--- src/rtl/mem_arbiter.sv ---
// mem_arbiter
//   Shares one single-ported synchronous RAM between two requesters using
//   round-robin arbitration. Each access walks IDLE -> ACCESS -> RESP, and
//   completion is reported to the owning requester as a one-cycle ack.
//
// Ports
//   clk        system clock, rising edge
//   reset      asynchronous, active-high reset
//   a_req      port A (CPU data side) request, held until a_ack
//   a_we       port A write enable (1 = store), sampled at grant
//   a_addr     port A address, sampled at grant
//   a_wdata    port A store data, sampled at grant
//   a_ack      port A one-cycle completion pulse
//   a_rdata    port A load result, held until the next port A load completes
//   b_*        identical set for port B (program loader / DMA side)
//   mem_en     RAM access enable
//   mem_we     RAM write enable, only ever high together with mem_en
//   mem_addr   RAM address
//   mem_wdata  RAM write data
//   mem_rdata  RAM read data, valid the cycle after a read enable
//   busy       high whenever an access is in flight (state != IDLE)
module mem_arbiter #(
  parameter int unsigned WORD_SIZE = 16,
  parameter int unsigned ADDR_SIZE = 16
) (
  input  logic                 clk,
  input  logic                 reset,
  input  logic                 a_req,
  input  logic                 a_we,
  input  logic [ADDR_SIZE-1:0] a_addr,
  input  logic [WORD_SIZE-1:0] a_wdata,
  output logic                 a_ack,
  output logic [WORD_SIZE-1:0] a_rdata,
  input  logic                 b_req,
  input  logic                 b_we,
  input  logic [ADDR_SIZE-1:0] b_addr,
  input  logic [WORD_SIZE-1:0] b_wdata,
  output logic                 b_ack,
  output logic [WORD_SIZE-1:0] b_rdata,
  output logic                 mem_en,
  output logic                 mem_we,
  output logic [ADDR_SIZE-1:0] mem_addr,
  output logic [WORD_SIZE-1:0] mem_wdata,
  input  logic [WORD_SIZE-1:0] mem_rdata,
  output logic                 busy
);

  typedef enum logic [1:0] {
    S_IDLE,
    S_ACCESS,
    S_RESP
  } state_t;

  typedef enum logic {
    PORT_A,
    PORT_B
  } port_t;

  state_t               state_q;
  port_t                sel_q;
  port_t                last_grant_q;
  logic [ADDR_SIZE-1:0] addr_q;
  logic [WORD_SIZE-1:0] wdata_q;
  logic                 we_q;
  logic                 a_ack_q;
  logic                 b_ack_q;
  logic [WORD_SIZE-1:0] a_rdata_q;
  logic [WORD_SIZE-1:0] b_rdata_q;

  logic                 elig_a;
  logic                 elig_b;
  logic                 grant_d;
  port_t                winner_d;

  // A port whose ack is high this cycle is still holding the req of the
  // access just completed, so it must not be granted again on that req.
  always_comb begin
    elig_a  = a_req & ~a_ack_q;
    elig_b  = b_req & ~b_ack_q;
    grant_d = elig_a | elig_b;
    if (elig_a && elig_b) begin
      winner_d = (last_grant_q == PORT_A) ? PORT_B : PORT_A;
    end else if (elig_b) begin
      winner_d = PORT_B;
    end else begin
      winner_d = PORT_A;
    end
  end

  always_ff @(posedge clk or posedge reset) begin
    if (reset) begin
      state_q      <= S_IDLE;
      sel_q        <= PORT_A;
      last_grant_q <= PORT_B;
      addr_q       <= '0;
      wdata_q      <= '0;
      we_q         <= 1'b0;
      a_ack_q      <= 1'b0;
      b_ack_q      <= 1'b0;
      a_rdata_q    <= '0;
      b_rdata_q    <= '0;
    end else begin
      a_ack_q <= 1'b0;
      b_ack_q <= 1'b0;
      case (state_q)
        S_IDLE: begin
          if (grant_d) begin
            sel_q        <= winner_d;
            last_grant_q <= winner_d;
            if (winner_d == PORT_B) begin
              addr_q  <= b_addr;
              wdata_q <= b_wdata;
              we_q    <= b_we;
            end else begin
              addr_q  <= a_addr;
              wdata_q <= a_wdata;
              we_q    <= a_we;
            end
            state_q <= S_ACCESS;
          end
        end
        S_ACCESS: begin
          state_q <= S_RESP;
        end
        S_RESP: begin
          if (sel_q == PORT_B) begin
            b_ack_q <= 1'b1;
            if (!we_q) begin
              b_rdata_q <= mem_rdata;
            end
          end else begin
            a_ack_q <= 1'b1;
            if (!we_q) begin
              a_rdata_q <= mem_rdata;
            end
          end
          state_q <= S_IDLE;
        end
        default: begin
          state_q <= S_IDLE;
        end
      endcase
    end
  end

  // RAM strobes are decoded from the state so that an asynchronous reset
  // drops mem_en in the same instant, abandoning the access.
  assign mem_en    = (state_q == S_ACCESS);
  assign mem_we    = (state_q == S_ACCESS) & we_q;
  assign mem_addr  = addr_q;
  assign mem_wdata = wdata_q;
  assign busy      = (state_q != S_IDLE);

  assign a_ack   = a_ack_q;
  assign b_ack   = b_ack_q;
  assign a_rdata = a_rdata_q;
  assign b_rdata = b_rdata_q;

endmodule

--- config.mk ---
export PLATFORM = asap7
export DESIGN_NAME = mem_arbiter
export DESIGN_NICKNAME = d
export VERILOG_FILES = /design/src/rtl/mem_arbiter.sv
export SDC_FILE = /design/constraint.sdc
export NUM_CORES = 1
export LEC_CHECK = 0
export BUFFER_PORTS_ARGS = -buffer_cell BUFx2_ASAP7_75t_R
export CAP_MARGIN = 20
export CORE_UTILIZATION = 50
export CORNER = BC
export CTS_CLUSTER_DIAMETER = 20
export DETAILED_ROUTE_END_ITERATION = 12
export PLACE_DENSITY = 0.83
export SYNTH_ARGS = -nofsm -noshare
export SYNTH_HDL_FRONTEND = slang
export SYNTH_SLANG_ARGS = --single-unit
--- constraint.sdc ---
# times in ps, capacitances in fF
create_clock -name clk -period 240 [get_ports clk]
set_input_delay 24 -clock clk [delete_from_list [all_inputs] [get_ports clk]]
set_output_delay 24 -clock clk [all_outputs]
set_load 3 [all_outputs]
==> flow_metrics.tcl, run 1 <==
set metrics [dict create \
    final_common_cell "BUFx2" \
    reg2reg_depth 5 \
    cts_tree "built" \
    worst_pin_slew_ps 97.3 \
    seq_power_share_pct 34.5 \
    dr.first_iter.drc_count 84 \
    status "finished, final reports clean" \
    drive_gt1_share_pct 55.0 \
    regToRegStartpoint "state_q[1]$_DFFE_PP0P_" \
    grt_pass1_wl_um 1940 \
    max_slew_margin_pct 69.6 \
    power_density_nw_per_um2 37300 \
    finalSetupViolations 0 \
    grtUsagem2_pct 22.1 \
    synthesis.area_um2 51.1 \
    hold_depth 3 \
    vdd_drop_max_v 0.0112 \
    die_w_um 12.1 \
    crit_fanout 33 \
    vias_per_cell 6.11 \
    ff2ff_setup_slack_ps 42 \
    ys_warn_count 1 \
    dp_hpwl_um 877 \
    p_clk_share_pct 11.9 \
    cts-root-buf "BUFx2" \
    hp-start "b_addr[6]" \
    skew_ps 3.20 \
    fin_setup_tns_ps 0 \
    rsz0062_at_grt "false" \
    placed_cells 630 \
    ys_seq_area_share_pct 52.7 \
    fin_crit_sh_pct 82.3 \
    nets 721 \
    synthCells 347 \
    grt.overflow.total 0 \
    die_area_um2 147 \
    wirelength_um 1270 \
    grtUsagem3_pct 19.7 \
    grt_max_degree 36 \
    die_height_um 12.1 \
    numPortBuffers 154 \
    top_usage_layer "M2" \
    start_kind "flop" \
    netSwitchingPower_w 0.00103 \
    switching_share_pct 37.9 \
    crit_type "flop to flop" \
    rows 37 \
    wl_per_cell_um 1.77 \
    crit_path_end_kind "flop" \
    worstPathRequired_ps 273 \
    p_total_w 0.00272 \
    final-hold-violation-count 0 \
    p_leak_nw 33.2 \
    ant_nets 0 \
    hold_end "mem_addr[6]$_DFFE_PP0P_" \
    place.gp.congestion 0.552 \
    syn_to_final_growth_pct 42.5 \
    clockBufferDepth 2 \
    vias 4364 \
    core_um2 100 \
    drv_slew 0 \
    grt_usage_pct 10.2 \
    cts.clk_slew.worst_paths_ps 27 \
    drcViolationCount 0 \
    cts_buffers 9 \
    pwr-share-comb_pct 53.6 \
    io_pins 155 \
    internal-power_w 0.00169 \
    syn_area_per_cell_um2 0.147 \
    final-instance-count-excl-fill 714 \
    fmax_mhz 5060 \
    final_cell_mix "BUFx2, DFFASRHQNx1, TIEHIx1" \
    maxCapViolCount 0 \
    firstDrtPassIters 3 \
    pre_cts_ws_ps 51.5 \
    numClockSinks 71 \
    antenna_cells 0 \
    setup_ws_ps 42.5 \
    ys_ff_latch 71 \
    worstHoldPathType "primary input to flop" \
    htreeDepth 3 \
    r2r_end "mem_addr[12]$_DFFE_PP0P_" \
    critPathArrivalTime_ps 230 \
    synth_cell_types 19 \
    worstSkewPairLatency_ps 46 \
    grt_pass1_vias 4118 \
    initial_core_util_pct 50.9 \
    period_needed_ps 198 \
    gr-usage-m4_pct 4.08 \
]
## worst max-delay path by stage
stage                                 from                       end  slack [ps]  cells after the start
floorplan                            reset  last_grant_q$_DFFE_PP1P_          29                      1
global placement    state_q[1]$_DFFE_PP0P_  mem_wdata[2]$_DFFE_PP0P_          56                      5
detailed placement  state_q[1]$_DFFE_PP0P_  mem_addr[12]$_DFFE_PP0P_          51                      5
CTS                 state_q[1]$_DFFE_PP0P_  mem_addr[12]$_DFFE_PP0P_          47                      5
global route        state_q[1]$_DFFE_PP0P_  mem_wdata[2]$_DFFE_PP0P_          37                      5
finish              state_q[1]$_DFFE_PP0P_  mem_addr[12]$_DFFE_PP0P_          42                      5
## power groups by stage
stage	registers, W	clock network, W	logic [W]
floorplan	0.000937	0	0.00112
global placement	0.000948	0	0.00140
detailed placement	0.000949	0	0.00142
CTS	0.000935	0.000326	0.00144
global route	0.000949	0.000340	0.00151
finish	0.000937	0.000324	0.00146
## sequential cells by signal, indices dropped and copies added, names as in the netlist
register      cells
last_grant_q      1
b_ack             1
we_q              1
mem_addr         16
sel_q             1
b_rdata          16
mem_wdata        16
state_q           2
a_ack             1
a_rdata          16
## routing by layer
| metal | wire, um | up-vias |
|---|---|---|
| M1 | - | 1628 |
| M2 | 414 | 2253 |
| M3 | 606 | 381 |
| M4 | 166 | 102 |
| M5 | 76 | 0 |
| M6 | 0 | 0 |
| M7 | 0 | - |
## critical path: stages (launching register included)
cell and delay (ps):
DFFASRHQNx1 63, NAND2x2 17, AO21x1 23, BUFx3 37, AO21x1 19, OA22x2 16
## repair_timing
item / CTS / global route
hold buffers: 42 / 26
endpoints found under the hold margin: 68 / 42
gates resized for setup: 0 / 0
setup buffers: 0 / 0
## through the flow
stage | hold slack (ps) | cell area (um2) | util, %
floorplan | 28.9 | 54.1 | -
global placement | 32.7 | 66.0 | 65.8
detailed placement | 32.5 | 66.0 | 65.8
CTS | 0.0607 | 70.8 | 70.6
global route | 0.292 | 72.7 | 72.5
finish | 3.38 | 72.7 | 72.5
## cells by family (layout without fill, tap and decap cells)
group | Yosys count | in the layout | share of synthesized area [%]
AND/OR/NAND/NOR | 44 | 44 | 7.71
buffers and inverters | 96 | 319 | 10.7
other | 1 | 71 | 0.0857
AO/OA/AOI/OAI | 135 | 135 | 28.8
flip-flops | 71 | 71 | 52.7
## area by class of cell
class                           instances  area (um2)
Inverter                               73        3.25
Tap cell                               74        2.16
Sequential cell                        71        26.9
Timing Repair Buffer                  230        16.9
Clock buffer                           13        1.53
Multi-Input combinational cell        179        18.6
Tie cell                               71        3.11
Clock inverter                          3       0.248
Fill cell                             479        27.6
## synthesized netlist by cell type, drive strengths merged
cell / instances / area [um2]
INV: 73 / 3.24
DFFASRHQN: 71 / 26.9
OA21: 65 / 6.63
AO21: 36 / 3.15
NAND2: 35 / 3.12
OA22: 33 / 4.81
BUF: 23 / 2.22
AND2: 3 / 0.262
AND3: 3 / 0.262
OR4: 2 / 0.204
NOR2: 1 / 0.0875
OA211: 1 / 0.117
TIEHI: 1 / 0.0437
Power figures use the tool's default switching activity.
==> run 2: changes to the inputs <==
ABC_AREA = 1   (was unset)
CORE_UTILIZATION = 52   (was 50)
PLACE_DENSITY = 0.84   (was 0.83)
clock period = 210 ps   (was 240 ps; I/O delays follow)
==> run 2 against run 1 <==
Effect of this change:
- synthesized area rose by 13%
- synthesized cell count grew 16%
- final area rose by 19%
- largest power group unchanged
- cell count rose by 22%
- sequential power grew 9%
- highest routed layer unchanged
- first-iteration DRC count grew 57%
- critical path depth shrank 2
- power increased by 28%
- core utilization increased by 7.8 points
- via count is 20% higher
==> flow_metrics.tcl, run 2 <==
set metrics [dict create \
    status "finished, final reports clean" \
    drive_gt1_share_pct 45.5 \
    grt.overflow.total 0 \
    die_height_um 12.5 \
    finalSetupViolations 0 \
    final_common_cell "BUFx2" \
    final-hold-violation-count 0 \
    htreeDepth 3 \
    cp_slowest_cell "DFFASRHQNx1" \
    cts.clk_slew.worst_paths_ps 25 \
    worst_pin_slew_ps 97.0 \
    cts_tree "built" \
    worstSkewPairLatency_ps 47 \
    core_um2 107 \
    synth_top_area_cell "DFFASRHQNx1" \
    p_leak_nw 38.4 \
    grt_pass1_vias 5170 \
    grt_pass1_wl_um 2420 \
    worstPathCellList "NAND2x2 > BUFx6f > BUFx2" \
    critPathArrivalTime_ps 181 \
    pre_cts_ws_ps 32.7 \
    setup_ws_ps 8.36 \
    vias 5257 \
    cts_buffers 9 \
    placed_cells 687 \
    start_kind "flop" \
    fmax_mhz 4960 \
    hold_slack_ps 3.63 \
    wirelength_um 1540 \
    final_cell_mix "BUFx2, OAI21x1, INVx1" \
    synth.top_cell.area_share_pct 46.7 \
    grt_max_degree 35 \
    clockBufferDepth 2 \
    final-instance-count-excl-fill 869 \
    fin_setup_tns_ps 0 \
    vias_per_cell 6.05 \
    yosysMostFrequentCell "OAI21x1" \
    die_area_um2 157 \
    synthCells 401 \
    nets 874 \
    cts-root-buf "BUFx2" \
    period_needed_ps 202 \
    antenna_cells 0 \
    fin_crit_sh_pct 96.0 \
    drv_slew 0 \
    skew_ps 4.51 \
    syn_to_final_growth_pct 49.8 \
    ys_warn_count 1 \
    grt_usage_pct 12.1 \
    max_slew_margin_pct 69.7 \
    rows 38 \
    worstPathRequired_ps 189 \
    crit_fanout 34 \
    ant_nets 0 \
    rsz0062_at_grt "false" \
    crit_path_end_kind "output port" \
    fillCellCount 422 \
    worstHoldPathType "primary input to flop" \
    yosys-top-cells-area "DFFASRHQNx1, OAI21x1, AOI21x1, INVx1, NOR2x1" \
    cpPeakStageDelay_ps 54 \
    numClockSinks 71 \
    numPortBuffers 154 \
    ys_seq_area_share_pct 46.7 \
    wl_per_cell_um 1.77 \
    firstDrtPassIters 4 \
    dp_hpwl_um 984 \
    io_pins 155 \
    dr.first_iter.drc_count 132 \
    synth_ff_type "DFFASRHQNx1" \
    initial_core_util_pct 53.6 \
    ys_ff_latch 71 \
    drcViolationCount 0 \
    place.gp.congestion 0.545 \
    async_reset_ff_share_pct 100 \
    synthesis.area_um2 57.6 \
    vdd_drop_max_v 0.0194 \
    ff2ff_setup_slack_ps 15 \
    power_density_nw_per_um2 40400 \
    syn_area_per_cell_um2 0.144 \
    maxCapViolCount 0 \
    crit_type "flop to output port" \
    die_w_um 12.5 \
    synth_cell_types 19 \
    ys_top_cells_by_count "OAI21x1, INVx1, DFFASRHQNx1" \
]
-- run 2: repair_timing --
action | CTS | global route
endpoints found under the setup margin | 1 | 0
gates resized for setup | 0 | 0
hold buffers | 142 | 23
setup buffers | 1 | 0
hold endpoints to repair | 90 | 24
-- run 2: through the flow --
| step | total power (W) | util [%] | area (um2) |
|---|---|---|---|
| floorplan | 0.00252 | - | 60.7 |
| global placement | 0.00284 | 67.5 | 72.5 |
| detailed placement | 0.00287 | 67.5 | 72.5 |
| CTS | 0.00345 | 78.8 | 84.7 |
| global route | 0.00361 | 80.3 | 86.3 |
| finish | 0.00349 | 80.3 | 86.3 |
-- run 2: final timing paths --
check | from | endpoint | cells after the start
max reg2reg | b_ack$_DFF_PP0_ | mem_wdata[6]$_DFFE_PP0P_ | 7
min reg2reg | b_rdata[13]$_DFFE_PP0P_ | b_rdata[13]$_DFFE_PP0P_ | 1
min | a_wdata[6] | mem_wdata[6]$_DFFE_PP0P_ | 4
max | state_q[1]$_DFFE_PP0P_ | busy | 3
max in group asynchronous | reset | b_rdata[14]$_DFFE_PP0P_ | 5
min in group asynchronous | reset | b_rdata[1]$_DFFE_PP0P_ | 4
-- run 2: kinds of logic (layout without fill, tap and decap cells) --
group / after synthesis / in the layout / synth area share, %
DFF: 71 / 71 / 46.7
and+or+nand+nor: 63 / 63 / 10.6
other: 1 / 71 / 0.0759
buffers and inverters: 114 / 436 / 11.9
AOI/OAI and AO/OA: 152 / 152 / 30.8
-- run 2: critical path, delay by kind of cell (launching register included) --
| kind | cells | cell delay, ps |
|---|---|---|
| AND/OR/NAND/NOR | 1 | 17 |
| buffers and inverters | 2 | 56 |
| flip-flops | 1 | 54 |
-- run 2: power by group --
group          leakage [nW]  internal [W]  total [W]  switching, W
Clock                  1.30      0.000179   0.000357      0.000178
Combinational          28.8      0.000817    0.00211       0.00130
Sequential             8.37      0.000890    0.00102      0.000127
-- run 2: layout make-up --
| class | count | area [um2] | share of cell area, % |
|---|---|---|---|
| Timing Repair Buffer | 333 | 24.7 | 28.6 |
| Multi-Input combinational cell | 215 | 23.8 | 27.6 |
| Clock inverter | 1 | 0.0875 | 0.101 |
| Tie cell | 71 | 3.11 | 3.60 |
| Tap cell | 76 | 2.22 | 2.57 |
| Sequential cell | 71 | 26.9 | 31.2 |
| Clock buffer | 15 | 1.62 | 1.87 |
| Inverter | 87 | 3.85 | 4.46 |
-- run 2: routing by layer --
metal,track usage (%),wire length (um),vias up
M1,-,-,1979
M2,25.1,474,2747
M3,25.8,783,447
M4,4.19,205,84
M5,4.52,77,0
M6,0,0,0
M7,0,0,-
==> run 3: changes to the inputs <==
ABC_AREA = unset   (was 1)
CAP_MARGIN = unset   (was 20)
CORE_MARGIN = 2   (was unset)
CORE_UTILIZATION = 50   (was 52)
PLACE_DENSITY = 0.83   (was 0.84)
==> run 3 against run 2 <==
Effect of this change:
- via count decreased by 13%
- fmax increased by 2.7%
- wire length decreased by 4.2%
- final area decreased by 13%
- flip-flop and latch count unchanged
- first-iteration DRC count decreased by 23%
- highest routed layer unchanged
- largest power group unchanged
- core utilization decreased by 3.4 points
- clock-buffer cell count decreased by 4
- power decreased by 8.6%
==> flow_metrics.tcl, run 3 (synthesis results as in run 1) <==
set metrics [dict create \
    cp_slowest_cell "DFFASRHQNx1" \
    critPathArrivalTime_ps 231 \
    status "finished, final reports clean" \
    vias 4559 \
    seq_area_um2 26.9 \
    cts_tree "built" \
    worstHoldPathType "primary input to flop" \
    fillCellCount 449 \
    htreeDepth 3 \
    rsz0062_at_grt "false" \
    core_um2 97.6 \
    multiInputGateArea_um2 18.6 \
    cts_resized 0 \
    cpPeakStageDelay_ps 63 \
    worstPathCellList "NAND2x2 > AO21x1 > BUFx3 > AO21x1 > OA22x2 > BUFx2" \
    ff2ff_setup_slack_ps 14 \
    ant_nets 0 \
    vias_per_cell 6.12 \
    antenna_cells 0 \
    hold_buffers 83 \
    fmax_mhz 5090 \
    place.gp.congestion 0.557 \
    hold_depth 3 \
    regToRegStartpoint "state_q[1]$_DFFE_PP0P_" \
    reg2reg_depth 6 \
    wl_per_cell_um 1.98 \
    cts-root-buf "BUFx2" \
    finalSetupViolations 0 \
    p_leak_nw 34.8 \
    drcViolationCount 0 \
    drv_slew 0 \
    worstPathRequired_ps 244 \
    firstDrtPassIters 3 \
    power_density_nw_per_um2 42400 \
    cts.clk_slew.worst_paths_ps 26 \
    die_height_um 14.1 \
    final-hold-violation-count 0 \
    grt_pass1_wl_um 2220 \
    cpMostUsedCell "AO21x1" \
    nets 754 \
    worstSkewPairLatency_ps 45 \
    grt_pass1_vias 4278 \
    die_area_um2 199 \
    grt_max_degree 36 \
    max_slew_margin_pct 73.3 \
    m3_wirelength_um 706 \
    drive_gt1_share_pct 57.2 \
    m2Wirelength_um 464 \
    clockBufferDepth 2 \
    skew_ps 3.67 \
    grt.overflow.total 0 \
    io_pins 155 \
    r2r_end "mem_addr[7]$_DFFE_PP0P_" \
    crit_path_end_kind "flop" \
    grt_usage_pct 8.74 \
    hold_end "mem_wdata[15]$_DFFE_PP0P_" \
    cts_buffers 9 \
    syn_to_final_growth_pct 47.1 \
    initial_core_util_pct 52.3 \
    crit_type "flop to flop" \
    p_total_w 0.00319 \
    hp-start "b_wdata[15]" \
    dr_wl_m4_um 187 \
    vdd_drop_max_v 0.0136 \
    wirelength_um 1480 \
    dr.first_iter.drc_count 102 \
    numClockSinks 71 \
    numPortBuffers 154 \
    period_needed_ps 196 \
    fin_crit_sh_pct 93.5 \
    rows 36 \
    final_common_cell "BUFx2" \
    maxCapViolCount 0 \
    die_w_um 14.1 \
    final_cell_mix "BUFx2, DFFASRHQNx1, TIEHIx1" \
    worst_pin_slew_ps 85.3 \
    crit_fanout 26 \
    dp_hpwl_um 1040 \
    start_kind "flop" \
    cts_setup_buffers 0 \
    fin_setup_tns_ps 0 \
]
-- run 3: cell types whose count changed in the layout (fill, tap and decap cells not counted), moves of 3 or more --
cell | previous run | this run
INVx5 | 0 | 3
BUFx3 | 10 | 6
OAI21x1 | 118 | 0
INVx1 | 84 | 70
NOR2x1 | 35 | 1
OR4x1 | 16 | 2
INVx3 | 0 | 3
OA22x2 | 0 | 33
AO21x1 | 0 | 36
OA21x2 | 0 | 65
BUFx2 | 330 | 262
AOI21x1 | 34 | 0
NAND2x1 | 2 | 34
-- run 3: how the worst max path moves through the flow --
stage | from | endpoint | slack, ps | cells past startpoint
after global routing | state_q[1]$_DFFE_PP0P_ | mem_wdata[12]$_DFFE_PP0P_ | 8 | 6
after detailed placement | state_q[1]$_DFFE_PP0P_ | mem_addr[9]$_DFFE_PP0P_ | 31 | 5
after floorplan | reset | last_grant_q$_DFFE_PP1P_ | 2 | 1
after CTS | state_q[1]$_DFFE_PP0P_ | mem_addr[8]$_DFFE_PP0P_ | 16 | 6
after global placement | state_q[1]$_DFFE_PP0P_ | mem_addr[13]$_DFFE_PP0P_ | 34 | 5
final | state_q[1]$_DFFE_PP0P_ | mem_addr[7]$_DFFE_PP0P_ | 14 | 6
-- run 3: power breakdown --
group	leakage [nW]	total (W)	switching, W	internal (W)
registers	8.55	0.00107	0.000153	0.000917
logic	25.1	0.00179	0.000878	0.000914
clock network	1.11	0.000325	0.000196	0.000129
total	34.8	0.00319	0.00123	0.00196
-- run 3: critical path: cells and delay by family, from the launching register on --
family          cells  cell delay, ps
flops               1              63
buf+inv             2              46
compound gates      3              56
simple gates        1              17
-- run 3: through the flow --
stage	utilization, %	instances	cell area (um2)	setup WS [ps]	hold slack, ps
after floorplan	-	417	54.1	1.96	25.9
after global placement	68.0	630	66.4	34.2	36.8
after detailed placement	68.0	630	66.4	31.4	36.8
after CTS	75.7	729	73.9	16.3	0.0592
after global routing	76.9	745	75.1	8.20	0.212
final	76.9	745	75.1	13.6	2.83
-- run 3: layer usage --
layer | up-vias | track usage (%) | part of all wire (%)
M7 | - | 0 | 0
M5 | 0 | 3.96 | 7.9
M2 | 2344 | 17.6 | 31
M6 | 0 | 0 | 0
M3 | 421 | 17.9 | 48
M1 | 1694 | - | -
M4 | 100 | 3.34 | 13
-- run 3: cell type report --
cell class / count / share of cell area, %
Sequential cell: 71 / 35.8
Inverter: 73 / 4.33
Clock inverter: 5 / 0.602
Timing Repair Buffer: 263 / 26.0
Tie cell: 71 / 4.14
Tap cell: 72 / 2.80
Multi-Input combinational cell: 179 / 24.8
Clock buffer: 11 / 1.42
